===== src/rtl/matrix_pkg.sv =====
// Shared types and constants for the matrix result path: FSM states, frame phases, and
// the word-count helper that clamps N before squaring.
package matrix_pkg;

  localparam int         ADDR_W_DEF = 4;
  localparam int         DATA_W_DEF = 32;
  localparam int         MAX_N      = 4;
  localparam logic [7:0] FRAME_HDR  = 8'hA5;

  typedef enum logic [2:0] {
    IDLE,
    FETCH,
    LATCH,
    SEND,
    WAIT_ACK,
    WAIT_DONE,
    FINISH
  } state_t;

  typedef enum logic [1:0] {
    PH_HDR,
    PH_PAY,
    PH_CHK
  } phase_t;

  function automatic logic [4:0] word_count(input logic [3:0] n);
    logic [4:0] nc;
    nc = (n > 4'(MAX_N)) ? 5'(MAX_N) : {1'b0, n};
    return nc * nc;
  endfunction

endpackage


===== src/rtl/result_sender_word_serializer.sv =====
// Word-wide shift register for result_sender: loads a result word, then shifts it left
// one byte at a time so the most significant byte is always on top.
module word_serializer #(
  parameter int DATA_W = 32
) (
  input  logic              clk,
  input  logic              rst,
  input  logic              load,
  input  logic              shift,
  input  logic [DATA_W-1:0] din,
  output logic [7:0]        top_byte,
  output logic              last
);

  localparam int BYTES  = DATA_W / 8;
  localparam int BIDX_W = (BYTES > 1) ? $clog2(BYTES) : 1;

  logic [DATA_W-1:0] sreg;
  logic [BIDX_W-1:0] byte_idx;

  always_ff @(posedge clk) begin
    if (rst) begin
      sreg     <= '0;
      byte_idx <= '0;
    end else if (load) begin
      sreg     <= din;
      byte_idx <= '0;
    end else if (shift) begin
      sreg     <= sreg << 8;
      byte_idx <= byte_idx + BIDX_W'(1);
    end
  end

  assign top_byte = sreg[DATA_W-1 -: 8];
  assign last     = (byte_idx == BIDX_W'(BYTES - 1));

endmodule


===== src/rtl/result_sender.sv =====
// Streams N x N result words (row-major, MSB first) to uart_tx over start/busy.
// Optional framing (header 0xA5 + XOR checksum) when RESULT_SENDER_FRAME_EN is defined.
//
//   state     | meaning
//   IDLE      | waiting for start
//   FETCH     | result_addr presented to memory
//   LATCH     | read data captured into serializer
//   SEND      | waiting for tx_busy low, then pulse tx_start
//   WAIT_ACK  | waiting for uart_tx to go busy
//   WAIT_DONE | waiting for uart_tx to finish the byte
//   FINISH    | done pulse
module result_sender
  import matrix_pkg::*;
#(
  parameter int ADDR_W = ADDR_W_DEF,
  parameter int DATA_W = DATA_W_DEF
) (
  input  logic              clk,
  input  logic              rst,
  input  logic              start,
  input  logic [3:0]        matrix_size,
  output logic [ADDR_W-1:0] result_addr,
  input  logic [DATA_W-1:0] result_data,
  output logic [7:0]        tx_data,
  output logic              tx_start,
  input  logic              tx_busy,
  output logic              busy,
  output logic              done
);

  state_t     state, state_nxt;
  logic [4:0] word_cnt, word_idx;
  logic       ser_load, ser_shift, ser_last, word_inc;
  logic [7:0] ser_byte;
  logic       more_words;

  assign more_words = (word_idx + 5'd1) < word_cnt;

  word_serializer #(.DATA_W(DATA_W)) u_ser (
    .clk      (clk),
    .rst      (rst),
    .load     (ser_load),
    .shift    (ser_shift),
    .din      (result_data),
    .top_byte (ser_byte),
    .last     (ser_last)
  );

`ifdef RESULT_SENDER_FRAME_EN
  phase_t     phase, phase_nxt;
  logic [7:0] chk;

  always_ff @(posedge clk) begin
    if (rst) begin
      phase <= PH_PAY;
      chk   <= '0;
    end else begin
      phase <= phase_nxt;
      if (state == IDLE && start) chk <= '0;
      else if (tx_start && phase == PH_PAY) chk <= chk ^ ser_byte;
    end
  end

  always_comb begin
    case (phase)
      PH_HDR:  tx_data = FRAME_HDR;
      PH_CHK:  tx_data = chk;
      default: tx_data = ser_byte;
    endcase
  end
`else
  assign tx_data = ser_byte;
`endif

  always_ff @(posedge clk) begin
    if (rst) begin
      state    <= IDLE;
      word_cnt <= '0;
      word_idx <= '0;
    end else begin
      state <= state_nxt;
      if (state == IDLE && start) begin
        word_cnt <= word_count(matrix_size);
        word_idx <= '0;
      end else if (word_inc) begin
        word_idx <= word_idx + 5'd1;
      end
    end
  end

  always_comb begin
    state_nxt = state;
    tx_start  = 1'b0;
    ser_load  = 1'b0;
    ser_shift = 1'b0;
    word_inc  = 1'b0;
`ifdef RESULT_SENDER_FRAME_EN
    phase_nxt = phase;
`endif
    case (state)
      IDLE: begin
        if (start) begin
`ifdef RESULT_SENDER_FRAME_EN
          phase_nxt = PH_HDR;
          state_nxt = SEND;
`else
          state_nxt = (word_count(matrix_size) == 5'd0) ? FINISH : FETCH;
`endif
        end
      end
      FETCH: state_nxt = LATCH;
      LATCH: begin
        ser_load  = 1'b1;
        state_nxt = SEND;
      end
      SEND: begin
        if (!tx_busy) begin
          tx_start  = 1'b1;
          state_nxt = WAIT_ACK;
        end
      end
      WAIT_ACK: begin
        if (tx_busy) state_nxt = WAIT_DONE;
      end
      WAIT_DONE: begin
        if (!tx_busy) begin
`ifdef RESULT_SENDER_FRAME_EN
          case (phase)
            PH_HDR: begin
              if (word_cnt == 5'd0) begin
                phase_nxt = PH_CHK;
                state_nxt = SEND;
              end else begin
                phase_nxt = PH_PAY;
                state_nxt = FETCH;
              end
            end
            PH_PAY: begin
              if (!ser_last) begin
                ser_shift = 1'b1;
                state_nxt = SEND;
              end else if (more_words) begin
                word_inc  = 1'b1;
                state_nxt = FETCH;
              end else begin
                phase_nxt = PH_CHK;
                state_nxt = SEND;
              end
            end
            default: state_nxt = FINISH;
          endcase
`else
          if (!ser_last) begin
            ser_shift = 1'b1;
            state_nxt = SEND;
          end else if (more_words) begin
            word_inc  = 1'b1;
            state_nxt = FETCH;
          end else begin
            state_nxt = FINISH;
          end
`endif
        end
      end
      FINISH:  state_nxt = IDLE;
      default: state_nxt = IDLE;
    endcase
  end

  assign result_addr = ADDR_W'(word_idx);
  assign busy        = (state != IDLE);
  assign done        = (state == FINISH);

endmodule

===== config.mk =====
export PLATFORM = asap7
export DESIGN_NAME = result_sender
export DESIGN_NICKNAME = d
export VERILOG_FILES = /design/src/rtl/matrix_pkg.sv /design/src/rtl/result_sender_word_serializer.sv /design/src/rtl/result_sender.sv
export SDC_FILE = /design/constraint.sdc
export NUM_CORES = 1
export LEC_CHECK = 0
export ABC_AREA = 1
export BUFFER_PORTS_ARGS = -buffer_cell BUFx3_ASAP7_75t_R
export CAP_MARGIN = 20
export CORE_ASPECT_RATIO = 0.6
export CORE_MARGIN = 0.5
export CORE_UTILIZATION = 61
export CORNER = TC
export DETAILED_ROUTE_END_ITERATION = 16
export PLACE_DENSITY = 0.86
export REMOVE_ABC_BUFFERS = 1
export SYNTH_ARGS = -nofsm -noshare
export SYNTH_HDL_FRONTEND = slang
export SYNTH_SLANG_ARGS = --single-unit

===== constraint.sdc =====
# times in ps, capacitances in fF
create_clock -name clk -period 680 [get_ports clk]
set_clock_uncertainty 10 [all_clocks]
set_input_delay 34 -clock clk [delete_from_list [all_inputs] [get_ports clk]]
set_output_delay 34 -clock clk [all_outputs]
set_load 2 [all_outputs]

* After elaboration in Yosys (flattened, before gate mapping) *
Index checks and enable logic that the tools add are counted.

word-level totals
  input port bits = 40
  flip-flop bits (word level) = 47
  output and inout bits = 15
  word-level logic and storage cells = 50

operators by class
  eq/ne operators = 11
  add/sub/neg operators = 2
  $mul = 1
  reductions and logical operators = 8
  order comparisons = 2
  multiplexer cells = 21

operators with widths
  cell                                                 number
  2-to-1 mux 32 bit                                    2
  2-to-1 mux 3 bit                                     7
  one-hot mux 3 bit (6 select lines)                   1
  2-to-1 mux 1 bit                                     10
  equality test 3 bit, second input constant           3
  inequality test 2 bit, second input constant         4
  equality test 3 x 2 -> 1 bit, second input constant  2
  adder 5 x 1 -> 5 bit, second input constant          1
  logical NOT 5 bit                                    1
  < comparator 5 bit                                   1
  multiplier 4 x 4 -> 5 bit                            1
  > comparator 4 x 3 -> 1 bit, second input constant   1
  2-to-1 mux 4 bit                                     1
  AND reduction 4 bit                                  1
  OR reduction 2 bit                                   2
  equality test 3 x 1 -> 1 bit, second input constant  1
  logical NOT 3 bit                                    1
  nonzero test 3 bit                                   1
  adder 2 x 1 -> 2 bit, second input constant          1
  equality test 2 bit, second input constant           1
  nonzero test 2 bit                                   1
  logical AND 1 bit                                    1

* Logic depth before layout (Yosys ltp) *
Gate-level depths: netlist of the first run.

  depth in word-level cells = 7
  gate-level depth with buffers = 11
  depth with buffers taken out = 10

* Cells and area by module *
A second synthesis of the first run with hierarchy kept.

second synthesis, totals
  cells, all modules = 345
  area total of the unflattened synthesis = 42.165 um2

modules (own cells, without submodules)
  module           seq. area each (um2)  instances  cells an instance  area each (um2)
  word_serializer  9.914                 1          212                26.667
  result_sender    3.499                 1          133                15.499

* Worst setup path before layout of the first run *
Ideal clock, no wire load.

  path kind = register to register
  from = reg word_idx[1]
  to = reg word_idx[0]
  path slack = 398.9 ps
  path buffers = 0
  period minus slack after synthesis = 281.1 ps
  library setup time = 21.5 ps
  required time = 648.5 ps
  arrival time = 249.6 ps
  cell stages (with the launch flop) = 11
  cell sequence = DFFHQNx1 -> NOR2x2 -> NAND2x2 -> NAND2x2 -> NAND2x2 -> NOR2x1 -> NOR2x1 -> NAND2x1 -> AOI21x1 -> NAND3x1 -> AOI21x1

on the way
  cells in the longest elaborated chain, start to end = 6

RTL lines
  item                    line                  text
  from (decl)             result_sender.sv:32   logic [4:0] word_cnt, word_idx;
  from (signal assigned)  result_sender.sv:86   word_idx <= word_idx + 5'd1;
  adder 5 x 1 -> 5 bit    result_sender.sv:37   assign more_words = (word_idx + 5'd1) < word_cnt;
  < comparator 5 bit      result_sender.sv:37
  2-to-1 mux 1 bit        result_sender.sv:156  end else if (more_words) begin
  2-to-1 mux 1 bit        result_sender.sv:153  if (!ser_last) begin
  2-to-1 mux 1 bit        result_sender.sv:126  if (!tx_busy) begin
  2-to-1 mux 1 bit        result_sender.sv:100  case (state)

Every way passes these cells.
A chain may end at the register's enable or synchronous reset.

* Worst setup path after layout of the first run *
  from = reg state[2]
  to = reg state[0]

on the way
  cells in the longest elaborated chain, start to end = 3
  elaborated cells on any way between the ends = 12
  those cells by class = eq/ne: 9; mux: 1; reduce/logical: 2

RTL lines
  item                                                        line                  text
  from (decl)                                                 result_sender.sv:31   state_t state, state_nxt;
  from (signal assigned)                                      result_sender.sv:81   state <= state_nxt;
  equality test 3 x 2 -> 1 bit, or another cell as far along  result_sender.sv:100
  inequality test 2 bit (no source line)                      -
  AND reduction 4 bit (no source line)                        -

Parallel ways exist; a longest one is shown, timed or not.

==> results.md, run 1 <==
- CTS tree: built
- IO Port Bufs: 54
- Routed WL: 729 microns
- # H-tree levels: 2
- Post-synthesis sequential area ratio: between 30% and 40%
- Ranking of synthesized cells by area: DFFHQNx1 34%, AO32x1 7.1%, INVx1 5.5%, AND2x2 5.1%, NOR2x1 5.1%
- CP top delay family: buffers and inverters
- Max VDD drop: 0.00370 V
- Setup crit end kind: flop
- Max-cap violations: 0
- Most used cell, CP: OA211x2
- Worst min path class: primary input to flop
- Congestion Overflow GR: 0
- Critical Path Source Type: flop
- Diode count: 0
- Tightest Pin Transition: 212 ps
- Leak pwr: 43.9 nW
- Longest Clk Path Bufs: 2
- DRT M2 WL: 297 microns
- Post-DP Area: ~43 sq um
- Most frequent cells in the layout: 56 x BUFx3, 50 x INVx1, 46 x DFFHQNx1
- Most common cell after layout, fill and taps aside: BUFx3
- M3 Wirelength: about 320 microns
- M4 WL: 89 microns
- Layout Nets: 426
- Total power: roughly 0.29 mW
- Final setup fails: 0
- CTS Buf Count: 5
- Via density: between 6 and 7
- Starting Density: 64.4%
- DRC viols: 0
- Area growth from synthesis to layout: 16.4%
- Crit path kind: flop to flop
- Clock sink count: 46
- Post-CTS setup buffer count: 0
- Critical path fanouts, max: 39
- Pwr/cell area: 6230 nW/um^2
- Largest net degree at the start of global routing: 40
- Post-synth top area cell: DFFHQNx1
- Die area: slightly above 80 sq um
- Hold_ws: between 2 and 3 ps
- Num rows: 22
- Post-CTS resize count: 0
- Gr usage total: between 10 and 15%
- Gpl congestion: 0.561
- Synth cell types: 32
- Critical path cell sequence: AND3x1, BUFx3, INVx1, OA211x2, OA211x2, AOI21x1
- Unrepaired setup endpoints after global routing: false
- Syn Inst Count: 327
- Fin crit period: a little under 400 ps
- Cell area after layout: approximately 46 sq um
- Max Slew Vio Count: 0
- Die height: 7.23 microns
- Antenna-violating nets left: 0
- Avg Cell Area, Syn: 0.121 sq um
- FF+latch count, synth: 46
- Slew headroom: 33.9%
- Syn. warnings: 1
- Overall die width: 11.4 microns
- WP buf/inv: 2
- F_max: between 2000 and 3000 MHz
- First-pass GRT wire length: 1.20 mm
- Core area: 61.3 sq um
- Syn Std Cell Area: 39.5 sq um
- Largest stage delay on the critical path: 106 ps
- Status: completed
- Setup_tns: 0 ps
- I/O pin cnt: 55
- Vias in the first global route: 2689
- First-pass detailed-route iteration total: 4
- CP arrival: about 430 ps
- Worst EP required: between 700 and 800 ps
- Avg WL per Cell: 1.69 microns
- Clock Latency Late Sink: between 50 and 60 ps
- Post-CTS Hold Buffers: 22
- Worst-path clk slew: 43 ps
- Yosys top cell area share: 34.0%
- Root buf cell: BUFx2
- Crit share post-route: just under 60%
- HPWL Detailed: 514 microns
- Total number of vias: 3005
- Ratio of cells with drive above 1 in the final layout: 37.2%
- CP max stage cell: DFFHQNx1
- Final Hold Fails: 0
- Starting DRT DRC Count: ~130
-- final cells by class --
| type | count | area, sq um |
|---|---|---|
| inverters | 56 | 2.61 |
| flip-flops and latches | 46 | 13.4 |
| clock buffers | 8 | 1.12 |
| multi-input cells | 194 | 20.7 |
| fillers | 295 | 15.3 |
| well taps | 44 | 1.28 |
| repair buffers | 83 | 6.87 |
-- worst reg2reg max path: stages, from the launching register on --
cell and delay, ps:
DFFHQNx1 106, AND3x1 37, BUFx3 57, INVx1 62, OA211x2 58, OA211x2 39
AOI21x1 12
-- through the flow --
stage | cells | util [%] | setup WS, ps
floorplan | 296 | - | 236
global placement | 396 | 70.0 | 299
detailed placement | 396 | 70.0 | 293
CTS | 426 | 74.4 | 289
global route | 431 | 75.0 | 273
finish | 431 | 75.0 | 288
-- cells by family (layout without fill, tap and decap cells) --
kind of cell           Yosys count  count (layout)  share of synthesized area [%]
XOR/XNOR                         3               3                           1.22
flip-flops                      46              46                           34.0
buffers and inverters           87             147                           13.7
AND/OR/NAND/NOR                 99              99                           25.2
AO/OA/AOI/OAI                   92              92                           25.9
-- sequential cells by signal, summed over array words and instances, names as in the netlist --
register,cells
u_ser.sreg,32
word_idx,5
word_cnt,4
state,3
u_ser.byte_idx,2
-- worst paths after layout --
check	from	end	slack, ps	cells past startpoint
worst max-delay path	state[2]	state[0]	288	6
worst min-delay path	result_data[29]	u_ser.sreg[29]	3	3
worst max register to register	state[2]	state[0]	288	6
worst min register to register	u_ser.sreg[15]	u_ser.sreg[23]	51	2
-- report_power, final --
part           total [mW]  switching (mW)  internal (mW)
clock network      0.0575          0.0267         0.0309
registers           0.114          0.0109          0.103
logic               0.114          0.0606         0.0538
total               0.286          0.0982          0.188
-- per-layer routing --
layer / share of wire [%] / global-route usage [%] / vias up
M6: 0 / 0 / 0
M2: 41 / 30.3 / 1551
M5: 3.2 / 2.49 / 0
M1: - / - / 1201
M3: 44 / 20.2 / 218
M4: 12 / 3.75 / 35
M7: 0 / 0 / -
-- synth_stat cells, drive strengths merged --
cell type  instances
AND2              24
AND3              17
AND4               1
AND5               1
AO21              20
AO22               4
AO32              24
AOI21             14
AOI22              5
BUF               31
DFFHQN            46
INV               56
NAND2             16
NAND3              8
NOR2              24
NOR3               2
OA21               9
OA211              3
OAI21             13
OR3                6
XOR2               3
Power figures use the tool's default switching activity.
==> inputs of run 2 (changes only) <==
--- a/config.mk
+++ b/config.mk
@@ -10,10 +10,10 @@
 export CAP_MARGIN = 20
 export CORE_ASPECT_RATIO = 0.6
 export CORE_MARGIN = 0.5
-export CORE_UTILIZATION = 61
+export CORE_UTILIZATION = 51
 export CORNER = TC
 export DETAILED_ROUTE_END_ITERATION = 16
-export PLACE_DENSITY = 0.86
+export PLACE_DENSITY = 0.77
 export REMOVE_ABC_BUFFERS = 1
 export SYNTH_ARGS = -nofsm -noshare
 export SYNTH_HDL_FRONTEND = slang
==> constraint.sdc (replaced) <==
# times in ps, capacitances in fF
create_clock -name clk -period 360 [get_ports clk]
set_clock_uncertainty 10 [all_clocks]
set_input_delay 18 -clock clk [delete_from_list [all_inputs] [get_ports clk]]
set_output_delay 18 -clock clk [all_outputs]
set_load 2 [all_outputs]
==> results.md, run 2 (synthesized netlist as in run 1, its figures left out) <==
- Avg WL per Cell: 1.58 microns (was 1.69 microns)
- Congestion Overflow GR: 0 (unchanged)
- Fin crit period: 309 ps (was 392 ps)
- Starting DRT DRC Count: 69 (was 129)
- Die height: 7.82 microns (was 7.23 microns)
- Setup crit end: u_ser.sreg[21] (was state[0])
- Critical Path Source Type: flop (unchanged)
- Worst min path class: primary input to flop (unchanged)
- Total power: 0.528 mW (was 0.286 mW)
- Max-cap violations: 0 (unchanged)
- Critical path cell sequence: INVx2, AND3x1, BUFx3, NOR2x1, AO32x1, AO21x1, AND2x2 (was AND3x1, BUFx3, INVx1, OA211x2, OA211x2, AOI21x1)
- Leak pwr: 45.7 nW (was 43.9 nW)
- Non-Filler Instances: 463 (was 431)
- R2r endpoint: u_ser.sreg[21] (was state[0])
- Clock Latency Late Sink: 58 ps (was 57 ps)
- Critical Path Start: state[1] (was state[2])
- CP arrival: 354 ps (was 426 ps)
- Number of flip-flops under the largest register name: 32 (unchanged)
- Regs by FF count: u_ser.sreg (32), word_idx (5), word_cnt (4) (unchanged)
- Fillers: 402 (was 295)
- # H-tree levels: 2 (unchanged)
- Gr usage total: 9.72% (was 11.6%)
- Starting Density: 51.8% (was 64.4%)
- Gpl congestion: 0.578 (was 0.561)
- DRC viols: 0 (unchanged)
- Total number of vias: 3045 (was 3005)
- Routed WL: 731 microns (was 729 microns)
- Root buf cell: BUFx4 (was BUFx2)
- Final Hold Fails: 0 (unchanged)
- First-pass GRT wire length: 1.20 mm (about the same)
- First-pass detailed-route iteration total: 2 (was 4)
- Setup_tns: 0 ps (unchanged)
- Most common cell after layout, fill and taps aside: BUFx3 (unchanged)
- Largest Register: u_ser.sreg (unchanged)
- Worst EP required: 406 ps (was 714 ps)
- Overall die width: 12.4 microns (was 11.4 microns)
- Worst reg-to-reg setup slack: 51 ps (was 288 ps)
- Layout Nets: 452 (was 426)
- Unrepaired setup endpoints after global routing: false (unchanged)
- Vias in the first global route: 2816 (was 2689)
- Final setup fails: 0 (unchanged)
- Setup crit end kind: flop (unchanged)
- CTS Buf Count: 5 (unchanged)
- CP max stage cell: DFFHQNx1 (unchanged)
- Core area: 76.2 sq um (was 61.3 sq um)
- Slew headroom: 65.5% (was 33.9%)
- Max VDD drop: 0.00564 V (was 0.00370 V)
- GR Util M4: 2.50% (was 3.75%)
- F_max: 3240 MHz (was 2550 MHz)
- Clock sink count: 46 (unchanged)
- Max Slew Vio Count: 0 (unchanged)
- Dpl cells: 406 (was 396)
- Area growth from synthesis to layout: 21.1% (was 16.4%)
- M3 usage: 18.6% (was 20.2%)
- Tightest Pin Transition: 110 ps (was 212 ps)
- Reg2reg path depth: 7 (was 6)
- Num rows: 25 (was 22)
- Largest stage delay on the critical path: 76 ps (was 106 ps)
- Worst-path clk slew: 27 ps (was 43 ps)
- Crit path kind: flop to flop (unchanged)
- Die area: 96.6 sq um (was 82.3 sq um)
- Top Usage Layer GRT: M2 (unchanged)
- IO Port Bufs: 54 (unchanged)
- Ratio of cells with drive above 1 in the final layout: 41.2% (was 37.2%)
- Largest net degree at the start of global routing: 39 (was 40)
- HPWL Detailed: 482 microns (was 514 microns)
- Status: completed (unchanged)
- Hold path depth: 3 (unchanged)
- Crit share post-route: 85.7% (was 57.6%)
- M2 Use GR: 23.6% (was 30.3%)
- CTS tree: built (unchanged)
- Longest Clk Path Bufs: 2 (unchanged)
- Most frequent cells in the layout: 60 x BUFx3, 50 x INVx1, 49 x BUFx2 (was 56 x BUFx3, 50 x INVx1, 46 x DFFHQNx1)
- Post-CTS setup buffer count: 0 (unchanged)
- Reg-to-Reg Start: state[1] (was state[2])
- Critical path fanouts, max: 38 (was 39)
- Via density: 6.58 (was 6.97)
- Pwr/cell area: 11000 nW/um^2 (was 6230 nW/um^2)
- Diode count: 0 (unchanged)
- I/O pin cnt: 55 (unchanged)
- Antenna-violating nets left: 0 (unchanged)
-- run 2: cell types whose count changed in the layout (fill, tap and decap cells not counted), sizes merged --
cell	previous run	this run
BUF	91	116
INV	56	57
-- run 2: repair_timing --
action | CTS | global route
endpoints found under the hold margin | 38 | 2
resized for setup | 0 | 0
hold buffers | 47 | 2
-- run 2: routing by layer --
layer,part of all wire [%],wire (microns)
M7,0,0
M6,0,0
M5,3.0,22
M4,8.1,59
M3,45,329
M2,44,320
-- run 2: worst min-delay path by stage --
stage	start	to	slack (ps)
finish	start	word_cnt[4]	2
global route	start	word_cnt[4]	0.1
CTS	result_data[10]	u_ser.sreg[10]	0.8
detailed placement	result_data[31]	u_ser.sreg[31]	34
global placement	rst	u_ser.sreg[15]	33
floorplan	rst	u_ser.sreg[14]	3
-- run 2: worst max-delay path, delay by kind of cell, from the launching register on --
family | cells | cell delay [ps]
AO/OA/AOI/OAI | 2 | 56
flip-flops | 1 | 76
AND/OR/NAND/NOR | 3 | 76
buffers and inverters | 2 | 77
-- run 2: per-stage QoR --
stage / area, sq um / worst slack (ps) / util (%) / hold slack, ps
floorplan: 36.7 / -84.0 / - / 2.71
global placement: 43.4 / 58.1 / 57.0 / 32.7
detailed placement: 43.4 / 54.3 / 57.0 / 33.6
CTS: 47.7 / 54.8 / 62.6 / 0.771
global route: 47.8 / 38.3 / 62.8 / 0.141
finish: 47.8 / 51.4 / 62.8 / 2.23
-- run 2: area by class of cell --
class / instances / area (sq um) / share of cell area (%)
clock buffers: 7 / 0.744 / 1.56
multi-input cells: 194 / 20.7 / 43.2
inverters: 56 / 2.61 / 5.46
repair buffers: 109 / 8.82 / 18.5
well taps: 50 / 1.46 / 3.05
flip-flops and latches: 46 / 13.4 / 28.1
clock inverters: 1 / 0.102 / 0.213
-- run 2: power by group --
part | switching, mW | internal [mW] | leakage, nW
Clock | 0.0512 | 0.0372 | 0.998
Combinational | 0.120 | 0.107 | 34.6
Sequential | 0.0169 | 0.196 | 10.2
